## config.mk

```make
export PLATFORM = ihp-sg13g2
export DESIGN_NAME = cpu_ctrl_fsm
export DESIGN_NICKNAME = d
export VERILOG_FILES = /design/src/rtl/cpu_ctrl_fsm.sv
export SDC_FILE = /design/constraint.sdc
export NUM_CORES = 1
export LEC_CHECK = 0
export ABC_AREA = 1
export BUFFER_PORTS_ARGS = -buffer_cell sg13g2_buf_2
export CAP_MARGIN = 15
export CORE_MARGIN = 17
export CORE_UTILIZATION = 38
export CTS_CLUSTER_SIZE = 6
export DETAILED_ROUTE_END_ITERATION = 16
export PLACE_DENSITY = 0.7
export SLEW_MARGIN = 5
export SYNTH_ARGS = -nofsm -noshare
export SYNTH_HDL_FRONTEND = slang
export SYNTH_SLANG_ARGS = --single-unit
```

## constraint.sdc

```tcl
create_clock -name clk -period 1.15 [get_ports clk]
set_clock_uncertainty 0.1 [all_clocks]
set_input_delay 0.0575 -clock clk [delete_from_list [all_inputs] [get_ports clk]]
set_output_delay 0.0575 -clock clk [all_outputs]
set_load 0.005 [all_outputs]
```

## src/rtl/cpu_ctrl_fsm.sv

```systemverilog
// Multi-cycle control sequencer for the 19-bit CPU.
// Steps each instruction through FETCH, DECODE, EXEC, MEM and WB. Drives the
// PC, IR, register file, ALU and data-memory controls, and times out stalled
// memory handshakes into FAULT.
module cpu_ctrl_fsm #(
  parameter logic [18:0] RESET_PC    = 19'h0,
  parameter int          MEM_TIMEOUT = 16,
  parameter logic [3:0]  I_TYPE_0    = 4'h0,
  parameter logic [3:0]  I_TYPE_1    = 4'h1,
  parameter logic [3:0]  I_TYPE_2    = 4'h2
) (
  input  logic       clk,
  input  logic       rst,
  output logic       imem_req_o,
  input  logic       imem_ready_i,
  output logic       ir_we_o,
  input  logic [3:0] op_i,
  input  logic       r_type_i,
  input  logic       i_type_i,
  input  logic       s_type_i,
  input  logic       b_type_i,
  input  logic       u_type_i,
  input  logic       j_type_i,
  input  logic       c_type_i,
  input  logic       branch_taken_i,
  output logic       alu_src_b_o,
  output logic       alu_src_a_o,
  output logic       dmem_req_o,
  output logic       dmem_we_o,
  input  logic       dmem_ready_i,
  output logic       rf_we_o,
  output logic [1:0] wb_sel_o,
  output logic       pc_we_o,
  output logic [1:0] pc_sel_o,
  output logic       halted_o,
  output logic       fault_o,
  output logic [2:0] state_o
);

  localparam int CW = $clog2(MEM_TIMEOUT + 1);
  localparam logic [CW-1:0] LAST_WAIT = CW'(MEM_TIMEOUT - 1);

  typedef enum logic [2:0] {
    S_RESET  = 3'd0,
    S_FETCH  = 3'd1,
    S_DECODE = 3'd2,
    S_EXEC   = 3'd3,
    S_MEM    = 3'd4,
    S_WB     = 3'd5,
    S_HALT   = 3'd6,
    S_FAULT  = 3'd7
  } state_t;

  typedef enum logic [2:0] {
    C_R, C_LOAD, C_IALU, C_JR, C_STORE, C_BRANCH, C_U, C_J
  } iclass_t;

  state_t        state;
  iclass_t       iclass;
  iclass_t       decode_class;
  logic          decode_legal;
  logic [CW-1:0] wait_cnt;
  logic [1:0]    wb_sel_q;
  logic [1:0]    pc_sel_q;

  // The PC register lives in the datapath; this block only steers its mux to
  // RESET_PC, so here the value is only sanity-checked for width.
  if ($bits(RESET_PC) != 19) begin : g_reset_pc_width
    $error("RESET_PC must be 19 bits wide");
  end

  // Classify the instruction from the decoder flags; exactly one non-halt flag is legal.
  always_comb begin
    decode_class = C_R;
    decode_legal = $onehot({r_type_i, i_type_i, s_type_i, b_type_i, u_type_i, j_type_i});
    if (i_type_i) begin
      if (op_i == I_TYPE_0)      decode_class = C_LOAD;
      else if (op_i == I_TYPE_1) decode_class = C_IALU;
      else if (op_i == I_TYPE_2) decode_class = C_JR;
      else                       decode_legal = 1'b0;
    end else if (s_type_i) begin
      decode_class = C_STORE;
    end else if (b_type_i) begin
      decode_class = C_BRANCH;
    end else if (u_type_i) begin
      decode_class = C_U;
    end else if (j_type_i) begin
      decode_class = C_J;
    end
  end

  // Sequencer state, handshake timeout counter and the selects latched at EXEC exit.
  always_ff @(posedge clk) begin
    if (rst) begin
      state    <= S_RESET;
      iclass   <= C_R;
      wait_cnt <= '0;
      wb_sel_q <= 2'd0;
      pc_sel_q <= 2'd0;
    end else begin
      case (state)
        S_RESET: begin
          state <= S_FETCH;
        end
        S_FETCH: begin
          if (imem_ready_i) begin
            wait_cnt <= '0;
            state    <= S_DECODE;
          end else if (wait_cnt == LAST_WAIT) begin
            wait_cnt <= '0;
            state    <= S_FAULT;
          end else begin
            wait_cnt <= wait_cnt + CW'(1);
          end
        end
        S_DECODE: begin
          if (c_type_i) begin
            state <= S_HALT;
          end else if (!decode_legal) begin
            state <= S_FAULT;
          end else begin
            iclass <= decode_class;
            state  <= S_EXEC;
          end
        end
        S_EXEC: begin
          case (iclass)
            C_LOAD:      wb_sel_q <= 2'd1;
            C_JR, C_J:   wb_sel_q <= 2'd2;
            C_U:         wb_sel_q <= 2'd3;
            default:     wb_sel_q <= 2'd0;
          endcase
          case (iclass)
            C_JR:        pc_sel_q <= 2'd2;
            C_J:         pc_sel_q <= 2'd1;
            default:     pc_sel_q <= 2'd0;
          endcase
          case (iclass)
            C_BRANCH:        state <= S_FETCH;
            C_LOAD, C_STORE: state <= S_MEM;
            default:         state <= S_WB;
          endcase
        end
        S_MEM: begin
          if (dmem_ready_i) begin
            wait_cnt <= '0;
            state    <= (iclass == C_LOAD) ? S_WB : S_FETCH;
          end else if (wait_cnt == LAST_WAIT) begin
            wait_cnt <= '0;
            state    <= S_FAULT;
          end else begin
            wait_cnt <= wait_cnt + CW'(1);
          end
        end
        S_WB: begin
          state <= S_FETCH;
        end
        default: begin
          state <= state;
        end
      endcase
    end
  end

  // Output decode from the registered state; enables are suppressed while rst is high.
  always_comb begin
    imem_req_o  = 1'b0;
    ir_we_o     = 1'b0;
    alu_src_a_o = 1'b0;
    alu_src_b_o = 1'b0;
    dmem_req_o  = 1'b0;
    dmem_we_o   = 1'b0;
    rf_we_o     = 1'b0;
    wb_sel_o    = 2'd0;
    pc_we_o     = 1'b0;
    pc_sel_o    = 2'd0;
    halted_o    = 1'b0;
    fault_o     = 1'b0;
    case (state)
      S_RESET: begin
        pc_we_o  = 1'b1;
        pc_sel_o = 2'd3;
      end
      S_FETCH: begin
        imem_req_o = 1'b1;
        ir_we_o    = imem_ready_i;
      end
      S_EXEC: begin
        alu_src_b_o = (iclass == C_LOAD) || (iclass == C_IALU) ||
                      (iclass == C_JR)   || (iclass == C_STORE);
        if (iclass == C_BRANCH) begin
          pc_we_o  = 1'b1;
          pc_sel_o = {1'b0, branch_taken_i};
        end
      end
      S_MEM: begin
        dmem_req_o = 1'b1;
        dmem_we_o  = (iclass == C_STORE);
        wb_sel_o   = wb_sel_q;
        pc_sel_o   = pc_sel_q;
        pc_we_o    = (iclass == C_STORE) && dmem_ready_i;
      end
      S_WB: begin
        rf_we_o  = 1'b1;
        pc_we_o  = 1'b1;
        wb_sel_o = wb_sel_q;
        pc_sel_o = pc_sel_q;
      end
      S_HALT:  halted_o = 1'b1;
      S_FAULT: fault_o  = 1'b1;
      default: begin
        halted_o = 1'b0;
      end
    endcase
    if (rst) begin
      imem_req_o = 1'b0;
      ir_we_o    = 1'b0;
      dmem_req_o = 1'b0;
      dmem_we_o  = 1'b0;
      rf_we_o    = 1'b0;
      pc_we_o    = 1'b0;
    end
  end

  assign state_o = state;

endmodule

```

==> results of run 1 <==
==> power by group through the flow <==
stage	Clock [mW]	Combinational (mW)	Sequential (mW)
6_report	0.281	0.649	0.880
5_1_grt	0.320	0.728	0.887
4_1_cts	0.292	0.647	0.880
3_5_place_dp	0	0.630	0.879
3_3_place_gp	0	0.630	0.878
2_1_floorplan	0	0.376	0.883
==> logic make-up after synthesis <==
kind of cell    count (synthesis)  share of synthesized area (%)
buf+inv                        33                           10.3
simple gates                   97                           38.4
other cells                     2                          0.664
flops                          15                           33.6
xor+xnor                        2                           1.33
compound gates                 36                           15.7
==> worst reg2reg max path, stage by stage, from the launching register on <==
cell	delay (ns)
dfrbpq_2	0.21
inv_4	0.04
nor2_2	0.06
nand2_2	0.06
buf_1	0.13
a21oi_2	0.11
inv_1	0.04
o21ai_1	0.08
nand2_1	0.08
a21oi_1	0.06
==> worst paths after layout <==
| check | slack (ns) | cells past startpoint | start | to |
|---|---|---|---|---|
| setup / recovery | 0.008 | 8 | state_o[2] | pc_we_o |
| hold / removal | 0.05 | 3 | imem_ready_i | state_o[1] |
| setup reg to reg | 0.04 | 9 | state_o[2] | wait_cnt[3] |
| hold reg to reg | 0.19 | 2 | wait_cnt[3] | wait_cnt[3] |
==> routing by layer <==
| layer | track usage, % | up-vias | part of all wire [%] |
|---|---|---|---|
| Metal1 | - | 724 | - |
| Metal2 | 11.6 | 539 | 50 |
| Metal3 | 8.28 | 14 | 48 |
| Metal4 | 0 | 0 | 2.1 |
| Metal5 | 0 | - | 0 |
==> final cells by class <==
type | count | share of cell area [%]
flip-flops and latches | 15 | 26.8
clock inverters | 1 | 0.196
multi-input cells | 135 | 44.6
repair buffers | 46 | 14.5
inverters | 30 | 7.13
clock buffers | 5 | 2.62
tie cells | 16 | 4.19
==> registers in the layout, summed over array words and instances, names as in the netlist <==
| name | count |
|---|---|
| iclass | 3 |
| wb_sel_q | 2 |
| wait_cnt | 5 |
| state_o | 3 |
| pc_sel_q | 2 |
==> synth_stat cells, types with 3 or more instances <==
cell type	instances	share of area (%)
nor2_2	5	2.5
nor2b_1	5	2.1
inv_1	25	6.2
inv_4	3	1.5
a21oi_1	14	5.8
dfrbpq_1	15	34
nor2_1	24	8.0
nand4_1	4	2.0
o21ai_1	17	7.1
nor3_1	17	7.1
nand2_2	7	3.5
nand3_1	7	2.9
nand2_1	22	7.3
==> repair_timing <==
action | 4_1_cts | 5_1_grt
setup buffers | 1 | 0
setup endpoints to repair | 1 | 8
hold buffers | 1 | 0
resized for setup | 7 | 4
endpoints found under the hold margin | 2 | 0
==> impl_metrics.toml, run 1 <==
[clocking]
clock_sinks = 15
clk_latency_ns = 0.18
cts_root_buf = "buf_4"
path_clk_slew_ns = 0.04
cts_tree = "done"
cts_htree_levels = 2
cts_inserted_buffers = 5
cts_buffer_depth = 2

[placed_design]
dp_slack_ns = 0.0740
dp_hpwl_microns = 3490
dpl_cell_area_sq_mm = 0.00263
dp_cells = 240
gp_congestion = 0.494
port_buffers = 31

[layout]
nFillCells = 356
seqCellArea_sq_um = 742
antenna_cells = 0
area_delta_synth_final_pct = 26.8
stdcell_area_sq_mm = 0.00277
layout.nets = 265
final_cells = 248
multi_input_area_sq_mm = 0.00124
final_core_util_pct = 51.2
final_cell_mix = "32 x buf_2, 24 x inv_1, 24 x nor2_1"
drive_gt1_share_pct = 27.0
final_common_cell = "buf_2"

[worst_setup_path]
critPathTopFamily = "flip-flops"
cp-end-kind = "primary output"
path_buf_inv = 3
worstPathMaxFanout = 4
worst_path_max_delay_cell = "dfrbpq_2"
crit_chain = "inv_4, nor2_2, nand2_2, nor2b_2, inv_2, o21ai_1, a21o_1, buf_2"
cpPeakStageDelay_ns = 0.21
crit_required_ns = 0.99
cp.arrival_ns = 0.98
critPathLaunchType = "flip-flop"
path_class = "flip-flop to primary output"

[detailed_routing]
wl_metal2_microns = 2080
wirelength_microns = 4170
wl_per_cell_microns = 16.8
drtIter0Drc = 50
drc = 0
firstDrtPassIters = 5
via_per_inst = 5.15
wl_metal4_microns = 86
ant_nets = 0
vias = 1277
wl_metal3_microns = 2000

[pwr]
power.switching_mw = 0.534
p_seq_share_pct = 48.6
comb_power_share_pct = 35.9
power_mw = 1.81
switching_share_pct = 29.5
vdd_drop_max_mv = 10.2
clkPwrFrac_pct = 15.5
p_leak_nw = 172
cellPowerDensity_mw_per_mm2 = 653
internal-power_mw = 1.28

[timing]
hold_viol_final = 0
tightest_slew_ns = 0.199
max-slew-margin-rel_pct = 92.1
slew_viol_final = 0
drv_fanout = 0
max_freq_mhz = 876
fin_crit_sh_pct = 99.3
setup_slack_ns = 0.00846
whs_ns = 0.0452
rsz0062_at_grt = "yes"
setup_tns_ns = 0
min_period_ns = 1.14
setup_viol = 0

[synth]
synth_ff_type = "dfrbpq_1"
synth-seq-area-share_pct = 33.6
ys_warn_count = 1
netlist_instances = 185
ys_ff_latch = 15
avgSynthCellArea_sq_um = 11.8
synth_cell_type_count = 29
syn-cell-area_sq_mm = 0.00219

[min_path]
hp-class = "input pin to flip-flop"

[grt]
grt_antenna_before_repair = 0
grt_overflow = 0
grt_usage_pct = 4.87
grt_max_degree = 9
grt_pass1_vias = 1314
grt_pass1_wl_microns = 6670

[floorplan]
start_util_pct = 40.4
dieArea_sq_mm = 0.0121
rows = 19
core_sq_mm = 0.00541
die_h_microns = 110
ios = 33
n_tap_cell = 0
die_x_microns = 110

[outcome]
status = "finished clean"

[job]
maxCapViolCount = 0
No activity file was read; power rests on OpenSTA's default activity.
==> run 2: changes to the inputs <==
- CELL_PAD_IN_SITES_DETAIL_PLACEMENT: not set -> 0
- CELL_PAD_IN_SITES_GLOBAL_PLACEMENT: not set -> 1
- PLACE_DENSITY: 0.7 -> 0.88
==> impl_metrics.toml, run 2 (same netlist as run 1, synthesis figures left out) <==
[outcome]
status = "finished, violations left"
failed_checks = "setup timing"

[detailed_routing]
wl_per_cell_microns = 18.8
firstDrtPassIters = 4
wirelength_microns = 4900
drc = 0
ant_nets = 0
drtIter0Drc = 53
vias = 1380
via_per_inst = 5.31

[pwr]
vdd_drop_max_mv = 10.0
cellPowerDensity_mw_per_mm2 = 671
internal-power_mw = 1.33
switching_share_pct = 32.0
power.switching_mw = 0.629
comb_power_share_pct = 39.8
clkPwrFrac_pct = 15.1
p_leak_nw = 165
power_mw = 1.96
p_seq_share_pct = 45.1

[grt]
metal4_usage_pct = 0
grt_max_degree = 9
grtUsagemetal3_pct = 9.14
grtUsagemetal2_pct = 15.4
grt_usage_pct = 5.94
grt_pass1_vias = 1386
grt_pass1_wl_microns = 8040
grt_overflow = 0
grt-busiest-layer = "Metal2"
grt_antenna_before_repair = 0

[layout]
layout.nets = 277
seqCellArea_sq_um = 740
largest_reg_flops = 5
multi_input_area_sq_mm = 0.00129
nFillCells = 338
final_cells = 260
area_delta_synth_final_pct = 33.8
final_cell_mix = "36 x buf_2, 22 x inv_1, 22 x nor2_1"
antenna_cells = 0
largest-register = "wait_cnt"
drive_gt1_share_pct = 31.5
final_core_util_pct = 54.0
final_common_cell = "buf_2"

[worst_setup_path]
cp-end-kind = "flip-flop"
crit_required_ns = 1.11
cpPeakStageDelay_ns = 0.23
worst_path_max_delay_cell = "dfrbpq_2"
crit_chain = "nor2_2, nand2_2, buf_2, buf_8, buf_1, o21ai_1, a21oi_1, nor3_2"
cp.arrival_ns = 1.16
path_class = "flip-flop to flip-flop"
worstPathMaxFanout = 6
critPathLaunchType = "flip-flop"

[clocking]
cts_buffer_depth = 2
cts_root_buf = "buf_4"
cts_inserted_buffers = 5
clock_sinks = 15
path_clk_slew_ns = 0.04
cts_htree_levels = 2
clk_latency_ns = 0.19
cts_tree = "done"

[timing]
rsz0062_at_grt = "yes"
whs_ns = 0.0216
min_period_ns = 1.20
hold_viol_final = 0
setup_viol = 7
tightest_slew_ns = 0.221
fin_crit_sh_pct = 104
max-slew-margin-rel_pct = 91.2
max_freq_mhz = 836
slew_viol_final = 0
setup_slack_ns = -0.0458
drv_fanout = 0

[floorplan]
core_sq_mm = 0.00541
n_tap_cell = 0
dieArea_sq_mm = 0.0121
ios = 33
start_util_pct = 40.4
die_x_microns = 110
die_h_microns = 110
rows = 19

[placed_design]
dp_cells = 239
port_buffers = 31
dp_hpwl_microns = 3770
gp_congestion = 0.486

[min_path]
hp-class = "input pin to flip-flop"

[job]
maxCapViolCount = 0
-- run 2: cell count changes in the layout (fill, tap and decap cells not counted), sizes merged --
| cell | delta |
|---|---|
| buf | +13 |
| dlygate4sd3 | -1 |
-- run 2: layout make-up --
type | count | area share, %
Clock buffer | 5 | 2.48
Clock inverter | 1 | 0.186
Inverter | 30 | 6.89
Multi-Input combinational cell | 135 | 44.0
Sequential cell | 15 | 25.3
Tie cell | 16 | 3.97
Timing Repair Buffer | 58 | 17.2
-- run 2: path summary, 6_finish.rpt --
check | startpoint | to | slack (ns) | cells after the start
setup reg to reg | state_o[1] | wait_cnt[0] | -0.05 | 8
hold reg to reg | wait_cnt[4] | wait_cnt[4] | 0.19 | 2
hold / removal | rst | state_o[0] | 0.02 | 4
setup / recovery | state_o[1] | wait_cnt[0] | -0.05 | 8
-- run 2: metal layers --
metal,share of wire (%),routed length (microns)
Metal5,0,0
Metal4,2.7,130
Metal3,43,2110
Metal2,54,2660
-- run 2: power groups by stage --
stage	registers, mW	clock network (mW)	logic [mW]
after global placement	0.884	0	0.634
after floorplan	0.883	0	0.376
after detailed placement	0.888	0	0.636
after global routing	0.893	0.333	0.868
final	0.885	0.297	0.781
after CTS	0.877	0.308	0.680
-- run 2: worst max-delay path: cells and delay by family (launching register included) --
kind / cells / cell delay, ns
buf+inv: 3 / 0.27
flops: 1 / 0.23
compound gates: 2 / 0.22
simple gates: 3 / 0.25
-- run 2: per-stage QoR --
stage / instance area [sq um] / TNS, ns / setup WS (ns)
after global placement: 2630 / 0 / 0.0144
after global routing: 2920 / -0.717 / -0.111
final: 2920 / -0.142 / -0.0458
after CTS: 2770 / -0.0378 / -0.0378
after detailed placement: 2630 / 0 / 0.0288
after floorplan: 2290 / 0 / 0.0912
-- run 2: what timing repair did --
action | in CTS | in global routing
gates cloned | 0 | 0
setup buffers | 7 | 8
pin swaps | 3 | 9
hold buffers | 0 | 0
endpoints found under the setup margin | 3 | 17
gates resized for setup | 4 | 22
==> run 3: changes to the inputs <==
--- a/config.mk
+++ b/config.mk
@@ -16,4 +16,5 @@
 export DETAILED_ROUTE_END_ITERATION = 16
 export PLACE_DENSITY = 0.88
+export SETUP_SLACK_MARGIN = 0.05
 export SLEW_MARGIN = 5
 export SYNTH_ARGS = -nofsm -noshare
==> constraint.sdc (replaced) <==
create_clock -name clk -period 1.15 [get_ports clk]
set_clock_uncertainty 0.1 [all_clocks]
set_input_delay 0.115 -clock clk [delete_from_list [all_inputs] [get_ports clk]]
set_output_delay 0.115 -clock clk [all_outputs]
set_load 0.005 [all_outputs]
==> impl_metrics.toml, run 3 (same netlist as run 1, synthesis figures left out) <==
[placed_design]
gp_congestion = 0.490
dp_hpwl_microns = 3680
port_buffers = 31
dpl_cell_area_sq_mm = 0.00265

[timing]
setup_viol = 2
drv_fanout = 0
max-slew-margin-rel_pct = 92.8
fin_crit_sh_pct = 101
hold_viol_final = 0
rsz0062_at_grt = "yes"
slew_viol_final = 0
tightest_slew_ns = 0.181
setup_tns_ns = -0.0131
setup_slack_ns = -0.0103
whs_ns = 0.0146
max_freq_mhz = 862
min_period_ns = 1.16

[floorplan]
die_x_microns = 110
core_sq_mm = 0.00541
dieArea_sq_mm = 0.0121
rows = 19
die_h_microns = 110
ios = 33
n_tap_cell = 0
start_util_pct = 40.4

[pwr]
power.switching_mw = 0.623
switching_share_pct = 31.0
power_mw = 2.01
clkPwrFrac_pct = 14.5
p_leak_nw = 161
internal-power_mw = 1.39
cellPowerDensity_mw_per_mm2 = 666
p_seq_share_pct = 44.1
comb_power_share_pct = 41.4
vdd_drop_max_mv = 6.54

[detailed_routing]
via_per_inst = 5.19
firstDrtPassIters = 4
vias = 1387
wl_per_cell_microns = 17.9
wirelength_microns = 4770
drtIter0Drc = 66
drc = 0
ant_nets = 0

[layout]
nFillCells = 330
final_core_util_pct = 55.8
final_common_cell = "buf_2"
drive_gt1_share_pct = 33.7
area_delta_synth_final_pct = 38.2
largest_reg_flops = 5
stdcell_area_sq_mm = 0.00302
antenna_cells = 0
final_cell_mix = "38 x buf_2, 23 x buf_1, 22 x nor2_1"
layout.nets = 284
largest-register = "wait_cnt"

[min_path]
holdCritStartpoint = "rst"
worstHoldEndpoint = "state_o[1]"
whs_path_depth = 2
hp-class = "input pin to flip-flop"

[grt]
grt_pass1_vias = 1359
grt_pass1_wl_microns = 7500
grt_antenna_before_repair = 0
grt_overflow = 0
grt_max_degree = 9
grt_usage_pct = 5.45

[outcome]
status = "finished, violations left"
failed_checks = "setup timing"

[clocking]
clk_latency_ns = 0.18
cts_inserted_buffers = 5
cts_root_buf = "buf_4"
path_clk_slew_ns = 0.04
cts_buffer_depth = 2
cts_tree = "done"
cts_htree_levels = 2
clock_sinks = 15

[worst_setup_path]
reg2reg_depth = 7
cp-end-kind = "primary output"
crit_required_ns = 0.94
critPathLaunchType = "flip-flop"
reg2reg_setup_slack_ns = 0.01
r2r-start = "state_o[1]"
path_class = "flip-flop to primary output"
cp.arrival_ns = 0.95
worstPathMaxFanout = 6
r2r_end = "state_o[0]"

[job]
maxCapViolCount = 0
[run 3: cell types whose count changed in the layout (fill, tap and decap cells not counted), sizes merged]
cell,before,now
buf,63,70
[run 3: worst max-delay path by stage]
stage	from	end	slack [ns]	depth (start not counted)
after floorplan	state_o[2]	wait_cnt[3]	0.09	8
after global placement	i_type_i	iclass[2]	0.04	11
after detailed placement	i_type_i	iclass[0]	0.02	11
after CTS	state_o[2]	pc_we_o	-0.004	8
after global routing	state_o[2]	pc_we_o	-0.08	8
final	state_o[1]	pc_we_o	-0.01	6
[run 3: critical path, cell delays in order, from the launching register on]
cell      delay [ns]
dfrbpq_2        0.24
nand3_1         0.14
inv_2           0.07
a21oi_1         0.07
o21ai_1         0.05
a21o_1          0.12
buf_2           0.07
[run 3: layout make-up]
class                           instances  area, sq um  share of cell area (%)
Clock buffer                            5         72.6                    2.40
Tie cell                               16          116                    3.84
Timing Repair Buffer                   65          597                    19.8
Sequential cell                        15          746                    24.7
Inverter                               30          207                    6.85
Clock inverter                          1         5.44                   0.180
Multi-Input combinational cell        135         1280                    42.3
[run 3: metal layers]
metal   global-route usage (%)  wire, microns  vias to the layer above
Metal1                       -              -                      761
Metal2                    14.3           2700                      616
Metal3                    8.28           2020                       10
Metal4                       0             47                        0
Metal5                       0              0                        -
[run 3: through the flow]
stage	std cells	setup WS [ns]
2_1_floorplan	199	0.0912
3_3_place_gp	242	0.0443
3_5_place_dp	242	0.0202
4_1_cts	255	-0.00435
5_1_grt	267	-0.0774
6_report	267	-0.0103
[run 3: power groups by stage]
stage / Clock [mW] / Combinational, mW / Sequential, mW
after CTS: 0.297 / 0.687 / 0.880
after detailed placement: 0 / 0.648 / 0.879
after floorplan: 0 / 0.376 / 0.883
after global placement: 0 / 0.652 / 0.878
after global routing: 0.326 / 0.913 / 0.891
final: 0.291 / 0.834 / 0.887
[run 3: what timing repair did]
item                                    4_1_cts  5_1_grt
gates resized for setup                      16       22
pin swaps                                     5       11
hold buffers                                  0        0
endpoints found under the setup margin       10       20
setup buffers                                 7       12
